`src/rtl/decode_mux_pkg.sv`:
```
// Shared types for the decode stage: instruction payload, format/unit IDs, imm modes.
// Also holds the immediate normaliser applied before an instruction enters the output queue.
package decode_mux_pkg;

   typedef logic [7:0] fmt_t;
   localparam fmt_t FMT_I   = 8'h01;
   localparam fmt_t FMT_B   = 8'h02;
   localparam fmt_t FMT_XL  = 8'h04;
   localparam fmt_t FMT_D   = 8'h08;
   localparam fmt_t FMT_X   = 8'h10;
   localparam fmt_t FMT_XX1 = 8'h20;
   localparam fmt_t FMT_XX2 = 8'h40;
   localparam fmt_t FMT_XX3 = 8'h80;

   localparam logic [3:0] UNIT_ALU = 4'd0;
   localparam logic [3:0] UNIT_BR  = 4'd1;
   localparam logic [3:0] UNIT_LSU = 4'd2;
   localparam logic [3:0] UNIT_FPU = 4'd3;
   localparam logic [3:0] UNIT_SYS = 4'd4;

   typedef enum logic [1:0] {
      IMM_PASS   = 2'b00,
      IMM_SEXT   = 2'b01,
      IMM_SHSEXT = 2'b10,
      IMM_RSVD   = 2'b11
   } imm_mode_e;

   typedef struct packed {
      fmt_t        format;
      logic [5:0]  opcode;
      logic [31:0] addr;
      logic [3:0]  unit;
      logic [7:0]  majId;
      logic [7:0]  minId;
      logic        is64;
      logic [3:0]  pid;
      logic [3:0]  tid;
      logic [3:0]  rw;
      logic [3:0]  isReg;
      logic [83:0] body;
   } inst_t;

   localparam int PAYLOAD_W = $bits(inst_t);

   // body[9:0] holds two register fields and is never touched; the 16-bit imm sits at body[25:10].
   function automatic inst_t normalize_imm(inst_t x, imm_mode_e m);
      inst_t       r;
      logic [15:0] imm;
      r   = x;
      imm = x.body[25:10];
      case (m)
         IMM_SEXT: begin
            r.body[73:10] = {{48{imm[15]}}, imm};
            r.body[83:74] = '0;
         end
         IMM_SHSEXT: begin
            r.body[73:10] = {{32{imm[15]}}, imm, 16'h0000};
            r.body[83:74] = '0;
         end
         default: ;
      endcase
      return r;
   endfunction

endpackage

```
`src/rtl/decode_format_arbiter_if.sv`:
```
// Channel-side and queue-side handshake bundle of the decode format arbiter.
interface decode_format_arbiter_if #(
   parameter int NUM_CH = 3,
   parameter int DEPTH  = 2
);
   import decode_mux_pkg::*;

   localparam int CH_W  = $clog2(NUM_CH);
   localparam int CNT_W = $clog2(DEPTH) + 1;

   logic                        flush_i;
   logic [NUM_CH-1:0]           valid_i;
   logic [NUM_CH-1:0]           ready_o;
   logic [NUM_CH*PAYLOAD_W-1:0] inst_i;
   logic [NUM_CH*2-1:0]         immMode_i;
   logic                        valid_o;
   logic                        ready_i;
   inst_t                       inst_o;
   logic [CH_W-1:0]             chan_o;
   logic [CNT_W-1:0]            count_o;
   logic                        immErr_o;

   modport master (
      output flush_i, valid_i, inst_i, immMode_i, ready_i,
      input  ready_o, valid_o, inst_o, chan_o, count_o, immErr_o
   );

   modport slave (
      input  flush_i, valid_i, inst_i, immMode_i, ready_i,
      output ready_o, valid_o, inst_o, chan_o, count_o, immErr_o
   );

endinterface

```
`src/rtl/rr_arbiter.sv`:
```
// Round-robin arbiter: combinational one-hot grant starting at an internal pointer,
// pointer moves past the granted requester when advance_i is set.
module rr_arbiter #(
   parameter int N = 3,
   localparam int W = $clog2(N)
) (
   input  logic         clk_i,
   input  logic         rst_i,
   input  logic [N-1:0] req_i,
   input  logic         advance_i,
   output logic [N-1:0] grant_o,
   output logic [W-1:0] grant_idx_o
);

   logic [W-1:0] ptr_q;
   logic [N-1:0] rot;
   logic         found;
   int           sel;

   // rot[k] is the request of channel (ptr+k) mod N; the lowest set k wins.
   always_comb begin
      rot   = N'({req_i, req_i} >> ptr_q);
      found = 1'b0;
      sel   = 0;
      for (int k = N - 1; k >= 0; k--) begin
         if (rot[k]) begin
            found = 1'b1;
            sel   = int'(ptr_q) + k;
         end
      end
      if (sel >= N) sel = sel - N;
      grant_idx_o = W'(sel);
      grant_o     = found ? (N'(1) << grant_idx_o) : '0;
   end

   always_ff @(posedge clk_i) begin
      if (rst_i) begin
         ptr_q <= '0;
      end else if (advance_i) begin
         ptr_q <= (grant_idx_o == W'(N - 1)) ? '0 : grant_idx_o + W'(1);
      end
   end

endmodule

```
`src/rtl/decode_format_arbiter.sv`:
```
// Merges NUM_CH decoder channels round-robin into a DEPTH-entry queue, normalising imms on push.
// Accepts one channel per cycle only when the queue has room (or is popped the same cycle).
module decode_format_arbiter
   import decode_mux_pkg::*;
#(
   parameter int NUM_CH   = 3,
   parameter int DEPTH    = 2,
   parameter int INSTANCE = 0,
   localparam int CH_W    = $clog2(NUM_CH),
   localparam int PTR_W   = $clog2(DEPTH),
   localparam int CNT_W   = $clog2(DEPTH) + 1
) (
   input logic                      clock_i,
   input logic                      reset_i,
   decode_format_arbiter_if.slave   bus
);

   inst_t            mem_q [DEPTH];
   logic [CH_W-1:0]  chan_mem_q [DEPTH];
   logic [PTR_W-1:0] wr_q, rd_q;
   logic [CNT_W-1:0] count_q, count_d;
   logic             immErr_q;

   logic [NUM_CH-1:0] grant;
   logic [CH_W-1:0]   grant_idx;
   logic              space, accept, pop;
   inst_t             sel_inst, norm_inst;
   imm_mode_e         sel_mode;
   logic              unused_instance;

   assign unused_instance = (INSTANCE != 0);

   rr_arbiter #(.N(NUM_CH)) u_arb (
      .clk_i       (clock_i),
      .rst_i       (reset_i),
      .req_i       (bus.valid_i),
      .advance_i   (accept),
      .grant_o     (grant),
      .grant_idx_o (grant_idx)
   );

   // A full queue can still take a new entry when the head leaves in the same cycle.
   assign space       = (count_q < CNT_W'(DEPTH)) || (bus.valid_o && bus.ready_i);
   assign bus.ready_o = (!reset_i && !bus.flush_i && space) ? grant : '0;
   assign accept      = |(bus.valid_i & bus.ready_o);
   assign pop         = bus.valid_o && bus.ready_i;

   always_comb begin
      sel_inst = '0;
      sel_mode = IMM_PASS;
      for (int c = 0; c < NUM_CH; c++) begin
         if (grant[c]) begin
            sel_inst = inst_t'(bus.inst_i[c*PAYLOAD_W +: PAYLOAD_W]);
            sel_mode = imm_mode_e'(bus.immMode_i[c*2 +: 2]);
         end
      end
      norm_inst = normalize_imm(sel_inst, sel_mode);
   end

   always_comb begin
      count_d = count_q;
      if (accept && !pop)      count_d = count_q + CNT_W'(1);
      else if (!accept && pop) count_d = count_q - CNT_W'(1);
   end

   always_ff @(posedge clock_i) begin
      if (reset_i || bus.flush_i) begin
         count_q  <= '0;
         wr_q     <= '0;
         rd_q     <= '0;
         immErr_q <= 1'b0;
      end else begin
         count_q  <= count_d;
         immErr_q <= accept && (sel_mode == IMM_RSVD);
         if (accept) wr_q <= wr_q + PTR_W'(1);
         if (pop)    rd_q <= rd_q + PTR_W'(1);
      end
   end

   // accept is already forced low under reset/flush, so storage needs no reset.
   always_ff @(posedge clock_i) begin
      if (accept) begin
         mem_q[wr_q]      <= norm_inst;
         chan_mem_q[wr_q] <= grant_idx;
      end
   end

   assign bus.valid_o  = (count_q != '0);
   assign bus.count_o  = count_q;
   assign bus.immErr_o = immErr_q;
   assign bus.inst_o   = bus.valid_o ? mem_q[rd_q] : '0;
   assign bus.chan_o   = bus.valid_o ? chan_mem_q[rd_q] : '0;

`ifdef DEBUG_PRINT
   logic log_open = 1'b0;
   always @(posedge clock_i) begin
      if (reset_i) begin
         if (!log_open) begin
            log_open = 1'b1;
            $display("DecodeArb%0d: log opened", INSTANCE);
         end
      end else if (bus.flush_i) begin
         $display("DecodeArb%0d: flush", INSTANCE);
      end else if (accept) begin
         $display("DecodeArb%0d: accept majId=%0h ch=%0d fmt=%0h", INSTANCE, sel_inst.majId, grant_idx, sel_inst.format);
      end
   end
`endif

endmodule

```
`src/flat_wrapper.sv`:
```
// flat-port wrapper written by rule: the top's interface ports become plain ports
module decode_format_arbiter_flat import decode_mux_pkg::*;
#(
   parameter int NUM_CH   = 3,
   parameter int DEPTH    = 2,
   parameter int INSTANCE = 0,
   localparam int CH_W    = $clog2(NUM_CH),
   localparam int PTR_W   = $clog2(DEPTH),
   localparam int CNT_W   = $clog2(DEPTH) + 1
)
  (clock_i, reset_i, bus_flush_i, bus_valid_i, bus_inst_i, bus_immMode_i, bus_ready_i, bus_ready_o, bus_valid_o, bus_inst_o, bus_chan_o, bus_count_o, bus_immErr_o);
  decode_format_arbiter_if #(.NUM_CH(NUM_CH), .DEPTH(DEPTH)) bus_i ();
  input logic clock_i;
  input logic reset_i;
  input wire logic [$bits(bus_i.flush_i)-1:0] bus_flush_i;
  input wire logic [$bits(bus_i.valid_i)-1:0] bus_valid_i;
  input wire logic [$bits(bus_i.inst_i)-1:0] bus_inst_i;
  input wire logic [$bits(bus_i.immMode_i)-1:0] bus_immMode_i;
  input wire logic [$bits(bus_i.ready_i)-1:0] bus_ready_i;
  output wire logic [$bits(bus_i.ready_o)-1:0] bus_ready_o;
  output wire logic [$bits(bus_i.valid_o)-1:0] bus_valid_o;
  output wire logic [$bits(bus_i.inst_o)-1:0] bus_inst_o;
  output wire logic [$bits(bus_i.chan_o)-1:0] bus_chan_o;
  output wire logic [$bits(bus_i.count_o)-1:0] bus_count_o;
  output wire logic [$bits(bus_i.immErr_o)-1:0] bus_immErr_o;
  assign bus_i.flush_i = bus_flush_i;
  assign bus_i.valid_i = bus_valid_i;
  assign bus_i.inst_i = bus_inst_i;
  assign bus_i.immMode_i = bus_immMode_i;
  assign bus_i.ready_i = bus_ready_i;
  assign bus_ready_o = bus_i.ready_o;
  assign bus_valid_o = bus_i.valid_o;
  assign bus_inst_o = bus_i.inst_o;
  assign bus_chan_o = bus_i.chan_o;
  assign bus_count_o = bus_i.count_o;
  assign bus_immErr_o = bus_i.immErr_o;
  decode_format_arbiter #(.NUM_CH(NUM_CH), .DEPTH(DEPTH), .INSTANCE(INSTANCE)) u_core (.clock_i(clock_i), .reset_i(reset_i), .bus(bus_i));
endmodule
```
`config.mk`:
```
export PLATFORM = asap7
export DESIGN_NAME = decode_format_arbiter_flat
export DESIGN_NICKNAME = d
export VERILOG_FILES = /design/src/rtl/decode_mux_pkg.sv /design/src/rtl/decode_format_arbiter_if.sv /design/src/rtl/rr_arbiter.sv /design/src/rtl/decode_format_arbiter.sv /design/src/flat_wrapper.sv
export SDC_FILE = /design/constraint.sdc
export NUM_CORES = 1
export LEC_CHECK = 0
export ABC_AREA = 1
export BUFFER_PORTS_ARGS = -buffer_cell BUFx2_ASAP7_75t_R
export CORE_MARGIN = 2.5
export CORE_UTILIZATION = 35
export CORNER = BC
export DETAILED_ROUTE_END_ITERATION = 16
export PLACE_DENSITY_LB_ADDON = 0.3
export SETUP_SLACK_MARGIN = 5.0
export SLEW_MARGIN = 30
export SYNTH_ARGS = -nofsm -noshare
export SYNTH_HDL_FRONTEND = slang
export SYNTH_SLANG_ARGS = --single-unit
```
`constraint.sdc`:
```
# times in ps, capacitances in fF
create_clock -name clock_i -period 922 [get_ports clock_i]
set_input_delay 0 -clock clock_i [delete_from_list [all_inputs] [get_ports clock_i]]
set_output_delay 0 -clock clock_i [all_outputs]
set_load 0.5 [all_outputs]
```
==> results of run 1 <==
what timing repair did:
item	4_1_cts	5_1_grt
endpoints found under the hold margin	342	227
setup endpoints to repair	0	0
hold buffers	675	600
worst min-delay path, cell delays in order:
cell     delay, ps
BUFx2           10
AND3x1          12
OAI22x1          8
BUFx2           14
NOR2x1           7
BUFx2           15
OAI21x1          8
NAND2x1          6
layer usage:
metal	vias up	wire length, um
M7	-	0
M5	6	752
M2	16169	3670
M1	12269	-
M4	418	1500
M6	2	0
M3	2108	5070
state kept, by name (all words and copies together) (netlist names), named ones only:
signal,count
u_core.bus.count_o,2
u_core.rd_q,1
u_core.chan_mem_q,4
u_core.mem_q,334
u_core.wr_q,1
u_core.bus.immErr_o,1
u_core.u_arb.ptr_q,2
Yosys cell counts, drive strengths merged (48+ instances only):
master	number	area [um^2]
DFFHQN	346	101
AND2	49	4.34
OAI22	48	7.00
OAI21	243	28.3
BUF	236	18.9
INV	198	8.78
AOI21	132	15.4
NOR2	270	23.7
AND3	56	4.90
OA211	169	19.7
NAND2	286	25.1
AO21	511	44.7
power groups by stage:
stage / registers, mW / clock network, mW / logic, mW
floorplan: 1.21 / 0 / 1.41
CTS: 1.20 / 0.476 / 1.95
global route: 1.21 / 0.491 / 2.41
detailed placement: 1.22 / 0 / 1.64
finish: 1.20 / 0.470 / 2.31
global placement: 1.22 / 0 / 1.64
worst max-delay path by stage:
| stage | startpoint | to | cells past startpoint |
|---|---|---|---|
| 6_report | u_core.u_arb.ptr_q[0] | u_core.mem_q[1][164] | 17 |
| 5_1_grt | u_core.u_arb.ptr_q[0] | u_core.mem_q[1][154] | 17 |
| 2_1_floorplan | u_core.u_arb.ptr_q[0] | u_core.mem_q[0][64] | 17 |
| 4_1_cts | u_core.u_arb.ptr_q[0] | u_core.mem_q[1][148] | 17 |
| 3_5_place_dp | u_core.u_arb.ptr_q[0] | u_core.mem_q[1][148] | 17 |
| 3_3_place_gp | u_core.u_arb.ptr_q[0] | u_core.mem_q[1][150] | 17 |
per-stage QoR:
stage / total power [mW] / utilization, % / worst slack, ps / std cells / hold slack [ps]
global placement: 2.85 / 40.5 / 244 / 3320 / 19.7
detailed placement: 2.86 / 40.5 / 239 / 3320 / 19.6
floorplan: 2.61 / - / 575 / 2567 / 5.84
CTS: 3.62 / 47.3 / 251 / 4032 / -48.2
finish: 3.98 / 53.0 / 296 / 4649 / -0.0237
global route: 4.11 / 53.0 / 281 / 4649 / 0.0761
area by class of cell:
type | count | area, um^2
clock inverter | 7 | 1.09
clock buffer | 30 | 8.09
fill | 4243 | 404
multi-input combinational | 1787 | 176
tap | 271 | 7.90
sequential | 346 | 101
inverter | 198 | 8.85
timing repair buffer | 2010 | 151
kinds of logic after synthesis:
logic type                after synthesis
buffers and inverters                 434
xor gates and xnor gates                4
and+or+nand+nor                       669
DFF                                   346
AOI/OAI and AO/OA                    1114
==> flow_summary.json, run 1 <==
{
  "p_leak_nw": 274,
  "cts_buffer_depth": 3,
  "num_rows": 108,
  "synth_comb_area_leader": "compound AO/OA/AOI/OAI gates",
  "via_per_inst": 6.66,
  "async_flop_share_pct": 0,
  "min_period_ps": 626,
  "p_per_area_nw_per_um2": 8750,
  "most-common-layout-cells": "BUFx2, AO21x1, DFFHQNx1",
  "fmax_mhz": 1600,
  "cpPeakStageDelay_ps": 72,
  "cts-buffers-inserted": 21,
  "final_common_cell": "BUFx2",
  "violations": "negative hold slack",
  "cts_sinks": 346,
  "cp.required_ps": 985,
  "synth-xor-area-share_pct": 0.210,
  "holdWs_ps": -0.0237,
  "arrival_ps": 689,
  "critPathBufInv": 6,
  "crit_path_end_kind": "flop",
  "worst_slew_pin_slew_ps": 211,
  "m4_usage_pct": 5.54,
  "post_cts_resized": 0,
  "synth.distinct_cells": 27,
  "nets": 4878,
  "final_layout_size_suffix_gt1_share_pct": 52.4,
  "whs_endpoint": "u_core.mem_q[0][34]",
  "status": "finished with violations",
  "hold_path_depth": 8,
  "cp_slowest_cell": "DFFHQNx1",
  "slew_headroom_pct": 34.0,
  "synth_fa_ha_area_share_pct": 0,
  "track_usage_pct": 9.93,
  "grt_pass1_vias": 26038,
  "place_congestion": 0.589,
  "clk_latency_ps": 72,
  "cts_tree": "built",
  "timing.rr.end": "u_core.mem_q[1][164]",
  "hold_viol": 1,
  "path_cells": "INVx2 -> NAND2x1 -> AOI21x1 -> NOR2x1 -> NAND2x1 -> INVx1 -> NOR3x1 -> AOI21x1 -> NAND2x1 -> INVx2 -> AO21x2 -> BUFx6f -> AND2x4 -> INVx5 -> BUFx6f -> NOR2x1 -> AO21x1",
  "gr-usage-m2_pct": 20.1,
  "comb_power_share_pct": 58.1,
  "synth.avg_cell_area_um2": 0.119,
  "coreArea_um2": 858,
  "grt.m3_usage_pct": 19.0,
  "sw_frac_of_total_pct": 36.3,
  "grt_max_degree": 145,
  "critPathMaxFanout": 72,
  "num_antenna_cells": 0,
  "internal_power_mw": 2.53,
  "fin_skew_ps": 8.48,
  "fp.dieH_um": 34.5,
  "synth_seq_area_share_pct": 33.1,
  "syn-cell-area_um2": 305,
  "htreeDepth": 1,
  "cp_top_family": "buffers and inverters",
  "power_frac_clock_pct": 11.8,
  "drtIter0Drc": 601,
  "rsz0062_at_grt": "no",
  "rr_worst_depth": 17,
  "finalCritPeriodShare_pct": 67.9,
  "setup.worst_path.class": "reg -> reg",
  "max_cap_viol_count": 0,
  "switching_power_mw": 1.44,
  "wl_mm": 11.0,
  "cts-root-buf": "BUFx8",
  "irDropWorstVdd_mv": 2.84,
  "grt_overflow": 0,
  "fp.dieW_um": 34.5,
  "hpwl_mm": 7.25,
  "cts.clk_slew.worst_paths_ps": 14,
  "grt_pass1_wl_mm": 15.0,
  "reg2reg_from": "u_core.u_arb.ptr_q[0]",
  "start_util_pct": 35.5,
  "final_area_um2": 455,
  "hold_class": "in -> reg",
  "yosys_warnings": 1,
  "syn_inst": 2567,
  "crit_path_frequent_cell": "NAND2x1",
  "syn2layout_area_growth_pct": 49.2,
  "worst-r2r-setup-slack_ps": 296,
  "finalMaxSlewViolations": 0,
  "ys_ff_latch": 346,
  "io_buffers": 689,
  "dieArea_um2": 1190,
  "first_pass_iters": 4,
  "postCtsSetupRepairBufs": 0,
  "finalSetupTns_ps": 0,
  "synth_compound_area_share_pct": 38.2,
  "post_drt_wl_per_cell_um": 2.37,
  "synth_top_flop_cell": "DFFHQNx1",
  "top_usage_layer": "M2",
  "pwr-share-seq_pct": 30.1,
  "hold_start": "bus_inst_i[34]",
  "cp-start-kind": "flop",
  "ios": 690,
  "placed_cell_area_um2": 347,
  "antenna_left": 0,
  "vias": 30972,
  "syn-num-nets": 3081,
  "route.detailed.drc": 0,
  "setup_violations": 0,
  "synthSimpleGateAreaFrac_pct": 19.4
}
Power figures use the tool's default switching activity.
==> run 2: changes to the inputs <==
==> constraint.sdc (replaced) <==
# times in ps, capacitances in fF
create_clock -name clock_i -period 650 [get_ports clock_i]
set_input_delay 0 -clock clock_i [delete_from_list [all_inputs] [get_ports clock_i]]
set_output_delay 0 -clock clock_i [all_outputs]
set_load 0.5 [all_outputs]
==> run 2 against run 1 <==
The flow now finishes without violations. Maximum frequency grew 7.9%. Sequential cell count is the same. Global-route usage grew 0.061 points. Clock-buffer cell count grew 3. Non-clock buffer count grew 11. Via count grew 0.77%. Wire length grew 0.79%. Clock power grew 40%. Critical path depth grew 1. Sequential power grew 42%. Die area is the same. Largest cell class unchanged.
==> flow_summary.json, run 2 (synthesized netlist as in run 1, its figures left out) <==
{
  "cts_tree": "built",
  "hpwl_mm": 7.29,
  "vias": 31210,
  "arrival_ps": 640,
  "grt_overflow": 0,
  "num_rows": 108,
  "fillers": 4211,
  "start_util_pct": 35.5,
  "min_period_ps": 581,
  "placed_cell_area_um2": 348,
  "irDropWorstVdd_mv": 4.31,
  "wl_m4_mm": 1.54,
  "antenna_left": 0,
  "cts.clk_slew.worst_paths_ps": 17,
  "syn2layout_area_growth_pct": 48.7,
  "cts-root-buf": "BUFx8",
  "final_layout_size_suffix_gt1_share_pct": 52.5,
  "clk_latency_ps": 71,
  "top_usage_layer": "M2",
  "route.m3.wl_mm": 5.16,
  "gr-usage-m2_pct": 20.1,
  "worst_slew_pin_slew_ps": 236,
  "cts_sinks": 346,
  "track_usage_pct": 9.99,
  "max_cap_viol_count": 0,
  "fmax_mhz": 1720,
  "switching_power_mw": 2.05,
  "fin_skew_ps": 6.60,
  "place_congestion": 0.605,
  "drt-m2-wl_mm": 3.66,
  "power_frac_clock_pct": 11.7,
  "via_per_inst": 6.70,
  "final_common_cell": "BUFx2",
  "num_antenna_cells": 0,
  "fp.dieH_um": 34.5,
  "fp.dieW_um": 34.5,
  "grt_pass1_wl_mm": 15.1,
  "cp.required_ps": 710,
  "p_leak_nw": 272,
  "sw_frac_of_total_pct": 36.4,
  "ios": 690,
  "crit_path_end_kind": "flop",
  "htreeDepth": 1,
  "grt.m3_usage_pct": 19.4,
  "coreArea_um2": 858,
  "setup_violations": 0,
  "nets": 4889,
  "grt_max_degree": 126,
  "first_pass_iters": 4,
  "most-common-layout-cells": "BUFx2, AO21x1, DFFHQNx1",
  "slew_headroom_pct": 26.3,
  "reg_top3": "u_core.mem_q x334, u_core.chan_mem_q x4",
  "drtIter0Drc": 615,
  "finalMaxSlewViolations": 0,
  "cts_buffer_depth": 3,
  "finalSetupTns_ps": 0,
  "grt_pass1_vias": 26029,
  "p_per_area_nw_per_um2": 12400,
  "cts-buffers-inserted": 21,
  "critPathMaxFanout": 49,
  "pwr-share-seq_pct": 30.2,
  "hold_class": "in -> reg",
  "rsz0062_at_grt": "no",
  "dieArea_um2": 1190,
  "comb_power_share_pct": 58.1,
  "wl_mm": 11.1,
  "cp-start-kind": "flop",
  "largest_register": "u_core.mem_q",
  "route.detailed.drc": 0,
  "status": "completed",
  "hold_viol": 0,
  "m4_usage_pct": 5.51,
  "finalCritPeriodShare_pct": 89.3,
  "final_area_um2": 453,
  "largest_reg_flops": 334,
  "post_drt_wl_per_cell_um": 2.38,
  "setup.worst_path.class": "reg -> reg",
  "io_buffers": 689,
  "internal_power_mw": 3.58
}
==> run 2: changes by cell type in the layout (fill, tap and decap cells not counted), moves of 2 or more <==
cell	before	now
BUFx3	19	17
BUFx2	1965	1983
BUFx6f	11	18
BUFx16f	33	25
INVx3	4	2
INVx8	0	2
==> run 2: worst max-delay path, cell delays in order (launching register included) <==
cell and delay, ps:
DFFHQNx1 76, INVx2 27, NAND2x1 20, AOI21x1 10, NOR2x1 13, NOR2x1 14
NOR2x1 18, NOR3x1 23, AOI21x1 38, NAND2x1 13, INVx2 29, AO21x2 26
BUFx3 29, AND2x2 28, INVx4 17, BUFx16f 34, AND2x2 42, AOI21x1 9
BUFx2 17
==> run 2: final timing paths <==
path | start | end | slack [ps] | cells after the start
hold reg to reg | u_core.chan_mem_q[1][0] | u_core.chan_mem_q[1][0] | 44 | 2
setup / recovery | u_core.u_arb.ptr_q[0] | u_core.mem_q[0][77] | 69 | 18
setup reg to reg | u_core.u_arb.ptr_q[0] | u_core.mem_q[0][77] | 69 | 18
hold / removal | bus_inst_i[428] | u_core.mem_q[1][94] | 1 | 8
==> run 2: final cells by class <==
class / instances / area (um^2) / share of cell area (%)
Clock buffer: 33 / 8.11 / 1.79
Clock inverter: 5 / 0.554 / 0.122
Multi-Input combinational cell: 1787 / 176 / 38.9
Sequential cell: 346 / 101 / 22.3
Timing Repair Buffer: 2021 / 151 / 33.2
Tap cell: 271 / 7.90 / 1.74
Inverter: 198 / 8.85 / 1.95
==> run 2: per-layer routing <==
layer / vias up / share of wire (%)
M7: - / 0
M6: 0 / 0
M5: 4 / 6.5
M4: 424 / 14
M3: 2168 / 47
M2: 16322 / 33
M1: 12292 / -
==> run 2: timing repair <==
| action | CTS | global route |
|---|---|---|
| endpoints found under the hold margin | 343 | 225 |
| hold buffers | 674 | 616 |
| setup buffers | 0 | 0 |
| resized for setup | 0 | 0 |
==> run 2: power groups by stage <==
stage | clock network (mW) | logic (mW) | registers [mW]
6_report | 0.658 | 3.27 | 1.70
3_3_place_gp | 0 | 2.31 | 1.73
3_5_place_dp | 0 | 2.32 | 1.73
4_1_cts | 0.666 | 2.76 | 1.70
5_1_grt | 0.689 | 3.41 | 1.72
2_1_floorplan | 0 | 2.00 | 1.71
==> run 2: per-stage QoR <==
step / total power [mW] / hold slack (ps) / std cells / utilization [%] / setup WS [ps]
after floorplan: 3.71 / 5.84 / 2567 / - / 303
after global placement: 4.04 / 19.4 / 3326 / 40.6 / 131
after detailed placement: 4.05 / 19.8 / 3326 / 40.6 / 127
after CTS: 5.13 / -46.0 / 4038 / 47.3 / 113
after global routing: 5.81 / -0.425 / 4661 / 52.8 / 65.6
final: 5.62 / 1.45 / 4661 / 52.8 / 69.4
